$ cat src/rtl/keypad_sync_debounce.sv
`timescale 1ns/1ps
// keypad_sync_debounce
//
// Per-channel conditioner for raw keypad row/column pins. Each channel goes
// through a multi-flop synchroniser, a debounce counter that only accepts a
// new level after it has persisted for DEBOUNCE_CYCLES enabled cycles, and a
// registered rise/fall edge detector.
//
// Ports
//   clk      system clock, all state updates on posedge
//   rst      asynchronous active-low reset
//   en       debounce enable tick (synchroniser runs regardless)
//   din      raw asynchronous inputs, WIDTH channels
//   q        debounced, synchronised levels
//   rise     one-cycle pulse when q[i] goes 0->1
//   fall     one-cycle pulse when q[i] goes 1->0
//   changed  OR of all rise/fall pulses, registered with them
module keypad_sync_debounce #(
    parameter int   WIDTH           = 4,
    parameter int   SYNC_STAGES     = 2,
    parameter int   DEBOUNCE_CYCLES = 16,
    parameter logic RESET_VAL       = 1'b0
) (
    input  logic             clk,
    input  logic             rst,
    input  logic             en,
    input  logic [WIDTH-1:0] din,
    output logic [WIDTH-1:0] q,
    output logic [WIDTH-1:0] rise,
    output logic [WIDTH-1:0] fall,
    output logic             changed
);

    localparam int               CW       = $clog2(DEBOUNCE_CYCLES + 1);
    localparam logic [CW-1:0]    CNT_LAST = CW'(DEBOUNCE_CYCLES - 1);
    localparam logic [WIDTH-1:0] RST_WORD = {WIDTH{RESET_VAL}};

    if (WIDTH < 1) begin : g_bad_width
        $error("keypad_sync_debounce: WIDTH must be >= 1");
    end
    if (SYNC_STAGES < 2) begin : g_bad_sync
        $error("keypad_sync_debounce: SYNC_STAGES must be >= 2");
    end
    if (DEBOUNCE_CYCLES < 1) begin : g_bad_deb
        $error("keypad_sync_debounce: DEBOUNCE_CYCLES must be >= 1");
    end

    logic [SYNC_STAGES-1:0][WIDTH-1:0] sync_p0;
    logic [WIDTH-1:0]                  s;

    logic [WIDTH-1:0][CW-1:0] cnt_p1;
    logic [WIDTH-1:0][CW-1:0] cnt_next;
    logic [WIDTH-1:0]         q_next;
    logic [WIDTH-1:0]         rise_next;
    logic [WIDTH-1:0]         fall_next;
    logic                     changed_next;

    // ---- stage p0: synchroniser chain, free-running, no logic between flops
    always_ff @(posedge clk or negedge rst) begin
        if (!rst) begin
            sync_p0 <= {SYNC_STAGES{RST_WORD}};
        end else begin
            sync_p0 <= {sync_p0[SYNC_STAGES-2:0], din};
        end
    end

    assign s = sync_p0[SYNC_STAGES-1];

    // ---- stage p1: debounce decision and edge pulses
    // The count measures how long s has disagreed with q. Any agreement
    // discards the partial count, so a bounce restarts the wait. The count
    // is cleared when it reaches its last value, so it never wraps.
    always_comb begin
        cnt_next  = cnt_p1;
        q_next    = q;
        rise_next = '0;
        fall_next = '0;
        if (en) begin
            for (int i = 0; i < WIDTH; i++) begin
                if (s[i] == q[i]) begin
                    cnt_next[i] = '0;
                end else if (cnt_p1[i] == CNT_LAST) begin
                    cnt_next[i]  = '0;
                    q_next[i]    = s[i];
                    rise_next[i] = s[i];
                    fall_next[i] = ~s[i];
                end else begin
                    cnt_next[i] = cnt_p1[i] + CW'(1);
                end
            end
        end
        changed_next = |(rise_next | fall_next);
    end

    always_ff @(posedge clk or negedge rst) begin
        if (!rst) begin
            cnt_p1  <= '0;
            q       <= RST_WORD;
            rise    <= '0;
            fall    <= '0;
            changed <= 1'b0;
        end else begin
            cnt_p1  <= cnt_next;
            q       <= q_next;
            rise    <= rise_next;
            fall    <= fall_next;
            changed <= changed_next;
        end
    end

endmodule
$ cat config.mk
export PLATFORM = asap7
export DESIGN_NAME = keypad_sync_debounce
export DESIGN_NICKNAME = d
export VERILOG_FILES = /design/src/rtl/keypad_sync_debounce.sv
export SDC_FILE = /design/constraint.sdc
export NUM_CORES = 1
export LEC_CHECK = 0
export BUFFER_PORTS_ARGS = -buffer_cell BUFx2_ASAP7_75t_R
export CORE_MARGIN = 1.2
export CORE_UTILIZATION = 45
export CORNER = TC
export CTS_CLUSTER_DIAMETER = 50
export DETAILED_ROUTE_END_ITERATION = 8
export HOLD_SLACK_MARGIN = 2.0
export PLACE_DENSITY = 0.68
export REMOVE_ABC_BUFFERS = 1
export SLEW_MARGIN = 10
export SYNTH_ARGS = -nofsm -noshare
export SYNTH_HDL_FRONTEND = slang
export SYNTH_SLANG_ARGS = --single-unit
$ cat constraint.sdc
# times in ps, capacitances in fF
create_clock -name clk -period 195 [get_ports clk]
set_input_delay 48.75 -clock clk [delete_from_list [all_inputs] [get_ports clk]]
set_output_delay 48.75 -clock clk [all_outputs]
set_load 1 [all_outputs]
==> run metrics, run 1 <==
DPL Wire Length=303.8 µm; clock sink count=41; Final #Nets=283; CTS tree=done; first-pass GRT wire length=711 µm; via count=1806; most frequent cells in the layout=BUFx3, DFFASRHQNx1, TIEHIx1, INVx1, BUFx2; Post-Syn Instances=170; Hold Crit Class=input port to asynchronous set/reset pin; Slew Limit Fails=0; slowest stage delay, CP=69 ps; Final setup violation count=12; Die Footprint=101.9 µm²; fmax=4.530 GHz; Initial Utilization=0.4802; Place WS=-7.848 ps; wire per inst=1.267 µm; VDD IR-drop max=3.134 mV; total track usage=0.05431; min cycle time layout=220.8 ps; Worst-Skew Late Latency=52 ps; top post-synthesis cells by area=DFFASRHQNx1, INVx1, AO21x1; multi-input logic area=9.215 µm²; RSZ-0062 raised after global routing=yes; DRC=0; routed wl M4=26 µm; # H-tree levels=2; final wirelength=418 µm; Yosys top cell by area=DFFASRHQNx1; Die Y=10.10 µm; layout cell share with drive strength beyond 1=0.3370; Hold Vio Cnt, Final=0; Routed Antenna Nets=0; CP Capture Type=output pin; YS warnings=1; die width=10.10 µm; Worst path slowest cell=DFFASRHQNx1; outcome=finished with violations; Clock transition at path regs=33 ps; Rows=27; Yosys cell types=27; WHS=3.820 ps; Fillers=301; Synth Register Bits=41; routability cong.=0.5390; PnR worst setup slack=-25.76 ps; io pins=20; antenna cells=0; DR WL M3=217 µm; max cap viols=0; register area=15.54 µm²; Worst EP required=146 ps; maximum clock path buffer count=2; GR Overflow Total=0; Avg Inst Size Synth=0.1568 µm²; failing checks=negative setup slack; critical path class=flop to output pin; crit-path most repeated cell=BUFx3; area share of the largest cell type after synthesis=0.5832; Post-Syn Area=26.65 µm²; worst-margin pin slew=82.59 ps; CTS Buf Count=5; DRT Pass-1 Iters=2; Critical Path Start Type=flop; Area growth syn-to-layout=34.85%; Lkg Pwr=27.47 nW; fin crit share=1.132; most common cell after layout, fill and taps aside=BUFx3; vias per std cell=5.473; Max-slew headroom=0.7419; WP data arrival=172 ps; largest net degree at the start of global routing=42; Core ar.=55.51 µm²; total power=0.0004127 W; DR iter-0 viols=27; CP Cell Sequence=BUFx3, INVx2, BUFx3; vias in the first global route=1663; I/O Buffers=19; sequential share of the synthesized area=0.5832; clk root buf=BUFx2; Power Density=11480 nW/µm²; critical path peak fanout=2; Worst Clk Skew=4.513 ps; wl on M2=157 µm
==> worst max-delay path: cells and delay by family (launching register included) <==
| kind | cells | cell delay (ps) |
|---|---|---|
| flip-flops | 1 | 69 |
| buffers and inverters | 3 | 51 |
==> cell type report <==
| cell class | count | share of cell area |
|---|---|---|
| clock buffers | 7 | 0.01704 |
| well taps | 54 | 0.04381 |
| inverters | 36 | 0.04503 |
| flip-flops and latches | 41 | 0.4325 |
| multi-input cells | 88 | 0.2564 |
| repair buffers | 63 | 0.1554 |
| tie cells | 41 | 0.04990 |
==> synthesized netlist by cell type (all sizes together) <==
| library cell | number |
|---|---|
| AND2 | 2 |
| AND3 | 14 |
| AND4 | 4 |
| AND5 | 1 |
| AO21 | 16 |
| AO22 | 4 |
| AO221 | 1 |
| AOI21 | 5 |
| BUF | 4 |
| DFFASRHQN | 41 |
| INV | 36 |
| NAND2 | 7 |
| NOR2 | 9 |
| OA21 | 6 |
| OAI21 | 3 |
| OR2 | 1 |
| OR3 | 3 |
| OR4 | 7 |
| TIEHI | 1 |
| XNOR2 | 1 |
| XOR2 | 4 |
==> layer usage <==
layer,vias up,share of wire,track usage
M7,-,0,0
M6,0,0,0
M5,0,0.041,0.01884
M4,19,0.062,0.02097
M3,69,0.52,0.1084
M2,997,0.38,0.1178
M1,721,-,-
==> cells by family (layout without fill, tap and decap cells) <==
logic type / after synthesis / count (layout) / share of synthesized area
xor gates and xnor gates: 5 / 5 / 0.03009
AOI/OAI and AO/OA: 35 / 35 / 0.1368
buffers and inverters: 40 / 106 / 0.07440
other: 1 / 41 / 0.001641
and+or+nand+nor: 48 / 48 / 0.1740
DFF: 41 / 41 / 0.5832
==> path summary, 6_finish.rpt <==
path                                       from  slack, ps  depth (start not counted)                endpoint
max                            q[3]$_DFFE_PN0P_        -26                          3                    q[3]
min                                         rst          4                          2        q[1]$_DFFE_PN0P_
max reg2reg                    q[3]$_DFFE_PN0P_        -24                          5  cnt_p1[18]$_DFFE_PN0P_
min reg2reg                sync_p0[2]$_DFF_PN0_         42                          1          s[2]$_DFF_PN0_
max in group asynchronous                   rst        155                          2  cnt_p1[19]$_DFFE_PN0P_
min in group clk                         din[2]          7                          2    sync_p0[2]$_DFF_PN0_
==> metrics by stage <==
stage	TNS (ps)	cells	utilization	cell area, µm²
floorplan	-51.57	206	-	28.01
global placement	-23.80	303	0.5978	33.18
detailed placement	-42.99	303	0.5978	33.18
CTS	-115.4	323	0.6346	35.23
global route	-234.2	330	0.6475	35.94
finish	-119.3	330	0.6475	35.94
==> state kept, by name, indices dropped and copies added (netlist names) <==
signal / count
changed: 1
cnt_p1: 20
fall: 4
q: 4
rise: 4
s: 4
sync_p0: 4
==> power by group <==
group | internal (W) | switching [W] | total [W]
clock network | 0.0000484 | 0.0000737 | 0.000122
registers | 0.000180 | 0.0000109 | 0.000191
logic | 0.0000486 | 0.0000510 | 0.0000996
==> timing repair <==
action | CTS | global route
endpoints found under the setup margin | 14 | 30
resized for setup | 12 | 8
setup buffers | 9 | 6
hold endpoints to repair | 4 | 1
pin swaps | 12 | 10
hold buffers | 4 | 1
Note: power is estimated with default switching activity, not from simulation.
==> inputs of run 2 (changes only) <==
Settings changed: CELL_PAD_IN_SITES_DETAIL_PLACEMENT set to 0, CELL_PAD_IN_SITES_GLOBAL_PLACEMENT set to 1, CORE_UTILIZATION 45 to 43, PLACE_DENSITY 0.68 to unset, PLACE_DENSITY_LB_ADDON set to 0.1.
==> run metrics, run 2 (synthesis gave the netlist of run 1 again) <==
Area growth syn-to-layout=38.24%; Fillers=315; CP Capture Type=output pin; Critical Path Start Type=flop; outcome=finished with violations; Clock transition at path regs=36 ps; multi-input logic area=9.215 µm²; DRC=0; Hold Crit Class=input port to flop; worst-margin pin slew=85.64 ps; DR iter-0 viols=25; clock sink count=41; Die Y=10.27 µm; GRT M3 Usage=0.1265; Power Density=12320 nW/µm²; Worst-Skew Late Latency=54 ps; wire per inst=1.412 µm; Lkg Pwr=28.55 nW; post-route insts no fill=340; most frequent cells in the layout=BUFx3, DFFASRHQNx1, TIEHIx1, INVx1, BUFx2; die width=10.27 µm; DPL Wire Length=346 µm; most common cell after layout, fill and taps aside=BUFx3; Worst EP required=146 ps; Core ar.=59.19 µm²; grt peak-use layer=M3; Reg-to-Reg End=cnt_p1[18]$_DFFE_PN0P_; min cycle time layout=216.9 ps; WHS=6.964 ps; Rows=28; largest net degree at the start of global routing=20; CTS tree=done; Slew Limit Fails=0; vias per std cell=5.594; Worst Clk Skew=5.394 ps; via count=1902; worst hold start=din[2]; PnR worst setup slack=-21.90 ps; RSZ-0062 raised after global routing=yes; # H-tree levels=2; Hold Vio Cnt, Final=0; crit path from=q[3]$_DFFE_PN0P_; max reg flops=20; r2r startpoint=q[3]$_DFFE_PN0P_; critical path peak fanout=3; failing checks=negative setup slack; Initial Utilization=0.4502; final wirelength=480 µm; I/O Buffers=19; layout cell share with drive strength beyond 1=0.3592; Final setup violation count=12; GR Util M2=0.1179; antenna cells=0; worst r2r path cells=4; clk root buf=BUFx2; Max-slew headroom=0.7324; Routed Antenna Nets=0; fin crit share=1.112; Placed Cells=307; DRT Pass-1 Iters=2; vias in the first global route=1914; R2R Setup Slk=-9 ps; Top reg by flops=cnt_p1; WP data arrival=168 ps; total track usage=0.05865; critical path class=flop to output pin; cell area after layout=36.84 µm²; routability cong.=0.5630; fmax=4.611 GHz; Hold Path Depth=2; GR Overflow Total=0; CTS Buf Count=5; Placed Area=33.42 µm²; Final #Nets=290; register area=15.54 µm²; io pins=20; max cap viols=0; Die Footprint=105.5 µm²; grt M4 use=0.01935; Hold Path Sink=sync_p0[2]$_DFF_PN0_; maximum clock path buffer count=2; VDD IR-drop max=2.867 mV; first-pass GRT wire length=827 µm
[run 2: layer usage]
metal / vias to the layer above / wire length (µm)
M1: 736 / -
M3: 80 / 257
M6: 0 / 0
M5: 0 / 17
M4: 22 / 30
M2: 1064 / 174
M7: - / 0
[run 2: cell type report]
class,count,area share
tap,56,0.04432
inverter,36,0.04432
timing repair buffer,70,0.1658
sequential,41,0.4218
clock buffer,8,0.02493
tie,41,0.04867
multi-input combinational,88,0.2501
[run 2: where the power goes]
group          total [W]  switching [W]  internal [W]
Combinational   0.000103      0.0000530     0.0000496
Clock           0.000160      0.0000787     0.0000817
Sequential      0.000191      0.0000111      0.000180
Total           0.000454       0.000143      0.000311
[run 2: timing repair]
action | 4_1_cts | 5_1_grt
pin swaps | 6 | 6
endpoints found under the setup margin | 23 | 30
setup buffers | 18 | 3
hold buffers | 5 | 2
resized for setup | 16 | 4
endpoints found under the hold margin | 21 | 2
[run 2: critical path: stages (launching register included)]
cell and delay, ps:
DFFASRHQNx1 75, INVx1 20, BUFx3 21
[run 2: how the worst max path moves through the flow]
| stage | to | slack (ps) | cells after the start |
|---|---|---|---|
| after global placement | changed$_DFF_PN0_ | -11 | 4 |
| after global routing | q[3] | -28 | 2 |
| after CTS | q[3] | -23 | 2 |
| final | q[3] | -22 | 2 |
| after floorplan | changed$_DFF_PN0_ | -19 | 4 |
| after detailed placement | changed$_DFF_PN0_ | -15 | 4 |
[run 2: per-stage QoR]
stage                     power [W]  utilization  setup WS [ps]  setup TNS [ps]
after detailed placement  0.0002845       0.5645         -14.61          -112.0
final                     0.0004541       0.6224         -21.90          -97.95
after floorplan           0.0002512            -         -19.26          -51.57
after global routing      0.0004704       0.6224         -28.41          -242.7
after global placement    0.0002818       0.5645         -10.98          -66.14
after CTS                 0.0004540       0.6153         -22.69          -105.5
==> inputs of run 3 (changes only) <==
Settings changed: SETUP_SLACK_MARGIN set to 20.0, SKIP_CTS_REPAIR_TIMING set to 1.
==> run metrics, run 3 (synthesis gave the netlist of run 1 again) <==
outcome=finished with violations; failing checks=negative setup slack; Clock transition at path regs=35 ps; die width=10.27 µm; max cap viols=0; Worst EP required=232 ps; Area growth syn-to-layout=37.53%; worst r2r path cells=5; Slew Limit Fails=0; layout cell share with drive strength beyond 1=0.3630; fmax=4.540 GHz; Place WS=-14.61 ps; min cycle time layout=220.3 ps; worst-margin pin slew=86.41 ps; Routed Antenna Nets=0; vias in the first global route=1770; # H-tree levels=2; R2R Setup Slk=-25 ps; post-route insts no fill=337; critical path peak fanout=3; capture point of the worst path=cnt_p1[18]$_DFFE_PN0P_; DPL Wire Length=346 µm; total track usage=0.05471; CTS Buf Count=5; max reg flops=20; wire per inst=1.389 µm; Lkg Pwr=28.03 nW; Die Y=10.27 µm; PnR worst setup slack=-25.27 ps; GR Overflow Total=0; fin crit share=1.130; via count=1854; CP Capture Type=flop; routability cong.=0.5630; Power Density=12360 nW/µm²; crit path from=q[3]$_DFFE_PN0P_; Die Footprint=105.5 µm²; setup TNS=-225.7 ps; Worst-Skew Late Latency=54 ps; largest net degree at the start of global routing=20; vias per std cell=5.501; final wirelength=468 µm; Critical Path Start Type=flop; Core ar.=59.19 µm²; Fillers=317; antenna cells=0; Hold Vio Cnt, Final=0; Rows=28; Placed Cells=307; I/O Buffers=19; most frequent cells in the layout=BUFx3, DFFASRHQNx1, TIEHIx1, INVx1, BUFx2; first-pass GRT wire length=768 µm; Final #Nets=287; DRC=0; critical path class=flop to flop; clk root buf=BUFx2; r2r startpoint=q[3]$_DFFE_PN0P_; WP data arrival=258 ps; Max-slew headroom=0.7300; maximum clock path buffer count=2; VDD IR-drop max=2.710 mV; DRT Pass-1 Iters=3; clock sink count=41; Reg-to-Reg End=cnt_p1[18]$_DFFE_PN0P_; Hold Crit Class=input port to flop; CTS tree=done; most common cell after layout, fill and taps aside=BUFx3; Final setup violation count=20; io pins=20; RSZ-0062 raised after global routing=yes; DR iter-0 viols=21; Worst Clk Skew=5.521 ps; Initial Utilization=0.4502; Top reg by flops=cnt_p1
-- run 3: final cells by class --
| cell class | instances | area (µm²) | share of cell area |
|---|---|---|---|
| flip-flops and latches | 41 | 15.54 | 0.4240 |
| multi-input cells | 88 | 9.258 | 0.2526 |
| repair buffers | 67 | 5.832 | 0.1591 |
| tie cells | 41 | 1.793 | 0.04893 |
| inverters | 36 | 1.677 | 0.04574 |
| well taps | 56 | 1.633 | 0.04455 |
| clock buffers | 8 | 0.9185 | 0.02506 |
-- run 3: metal layers --
metal | routed length [µm] | share of wire | global-route usage | vias up
M7 | 0 | 0 | 0 | -
M6 | 0 | 0 | 0 | 0
M5 | 14 | 0.030 | 0.01889 | 0
M4 | 23 | 0.049 | 0.01935 | 21
M3 | 254 | 0.54 | 0.1159 | 61
M2 | 176 | 0.38 | 0.1115 | 1042
M1 | - | - | - | 730
-- run 3: worst max-delay path: stages (launching register included) --
cell	delay, ps
DFFASRHQNx1	72
BUFx3	26
XOR2x2	37
AND2x4	21
AND4x1	31
AO21x1	17
-- run 3: power by group --
part           switching (W)  total (W)  internal (W)
clock              0.0000780   0.000160     0.0000818
combinational      0.0000522   0.000101     0.0000491
sequential         0.0000123   0.000192      0.000180
total               0.000142   0.000453      0.000311
-- run 3: worst min-delay path by stage --
| stage | cells after the start | slack (ps) | to | start |
|---|---|---|---|---|
| after CTS | 1 | -13 | sync_p0[0]$_DFF_PN0_ | din[0] |
| after detailed placement | 1 | 47 | s[0]$_DFF_PN0_ | sync_p0[0]$_DFF_PN0_ |
| after global routing | 2 | 3 | sync_p0[2]$_DFF_PN0_ | din[2] |
| after global placement | 1 | 47 | s[2]$_DFF_PN0_ | sync_p0[2]$_DFF_PN0_ |
| final | 2 | 7 | sync_p0[2]$_DFF_PN0_ | din[2] |
| after floorplan | 0 | 28 | changed$_DFF_PN0_ | rst |
-- run 3: stage by stage --
| step | hold slack, ps | utilization | instance area [µm²] | power [W] |
|---|---|---|---|---|
| 2_1_floorplan | 27.59 | - | 28.01 | 0.0002512 |
| 3_3_place_gp | 46.77 | 0.5645 | 33.42 | 0.0002818 |
| 6_report | 7.458 | 0.6192 | 36.65 | 0.0004532 |
| 5_1_grt | 2.591 | 0.6192 | 36.65 | 0.0004708 |
| 4_1_cts | -13.05 | 0.5800 | 34.34 | 0.0004424 |
| 3_5_place_dp | 47.29 | 0.5645 | 33.42 | 0.0002845 |
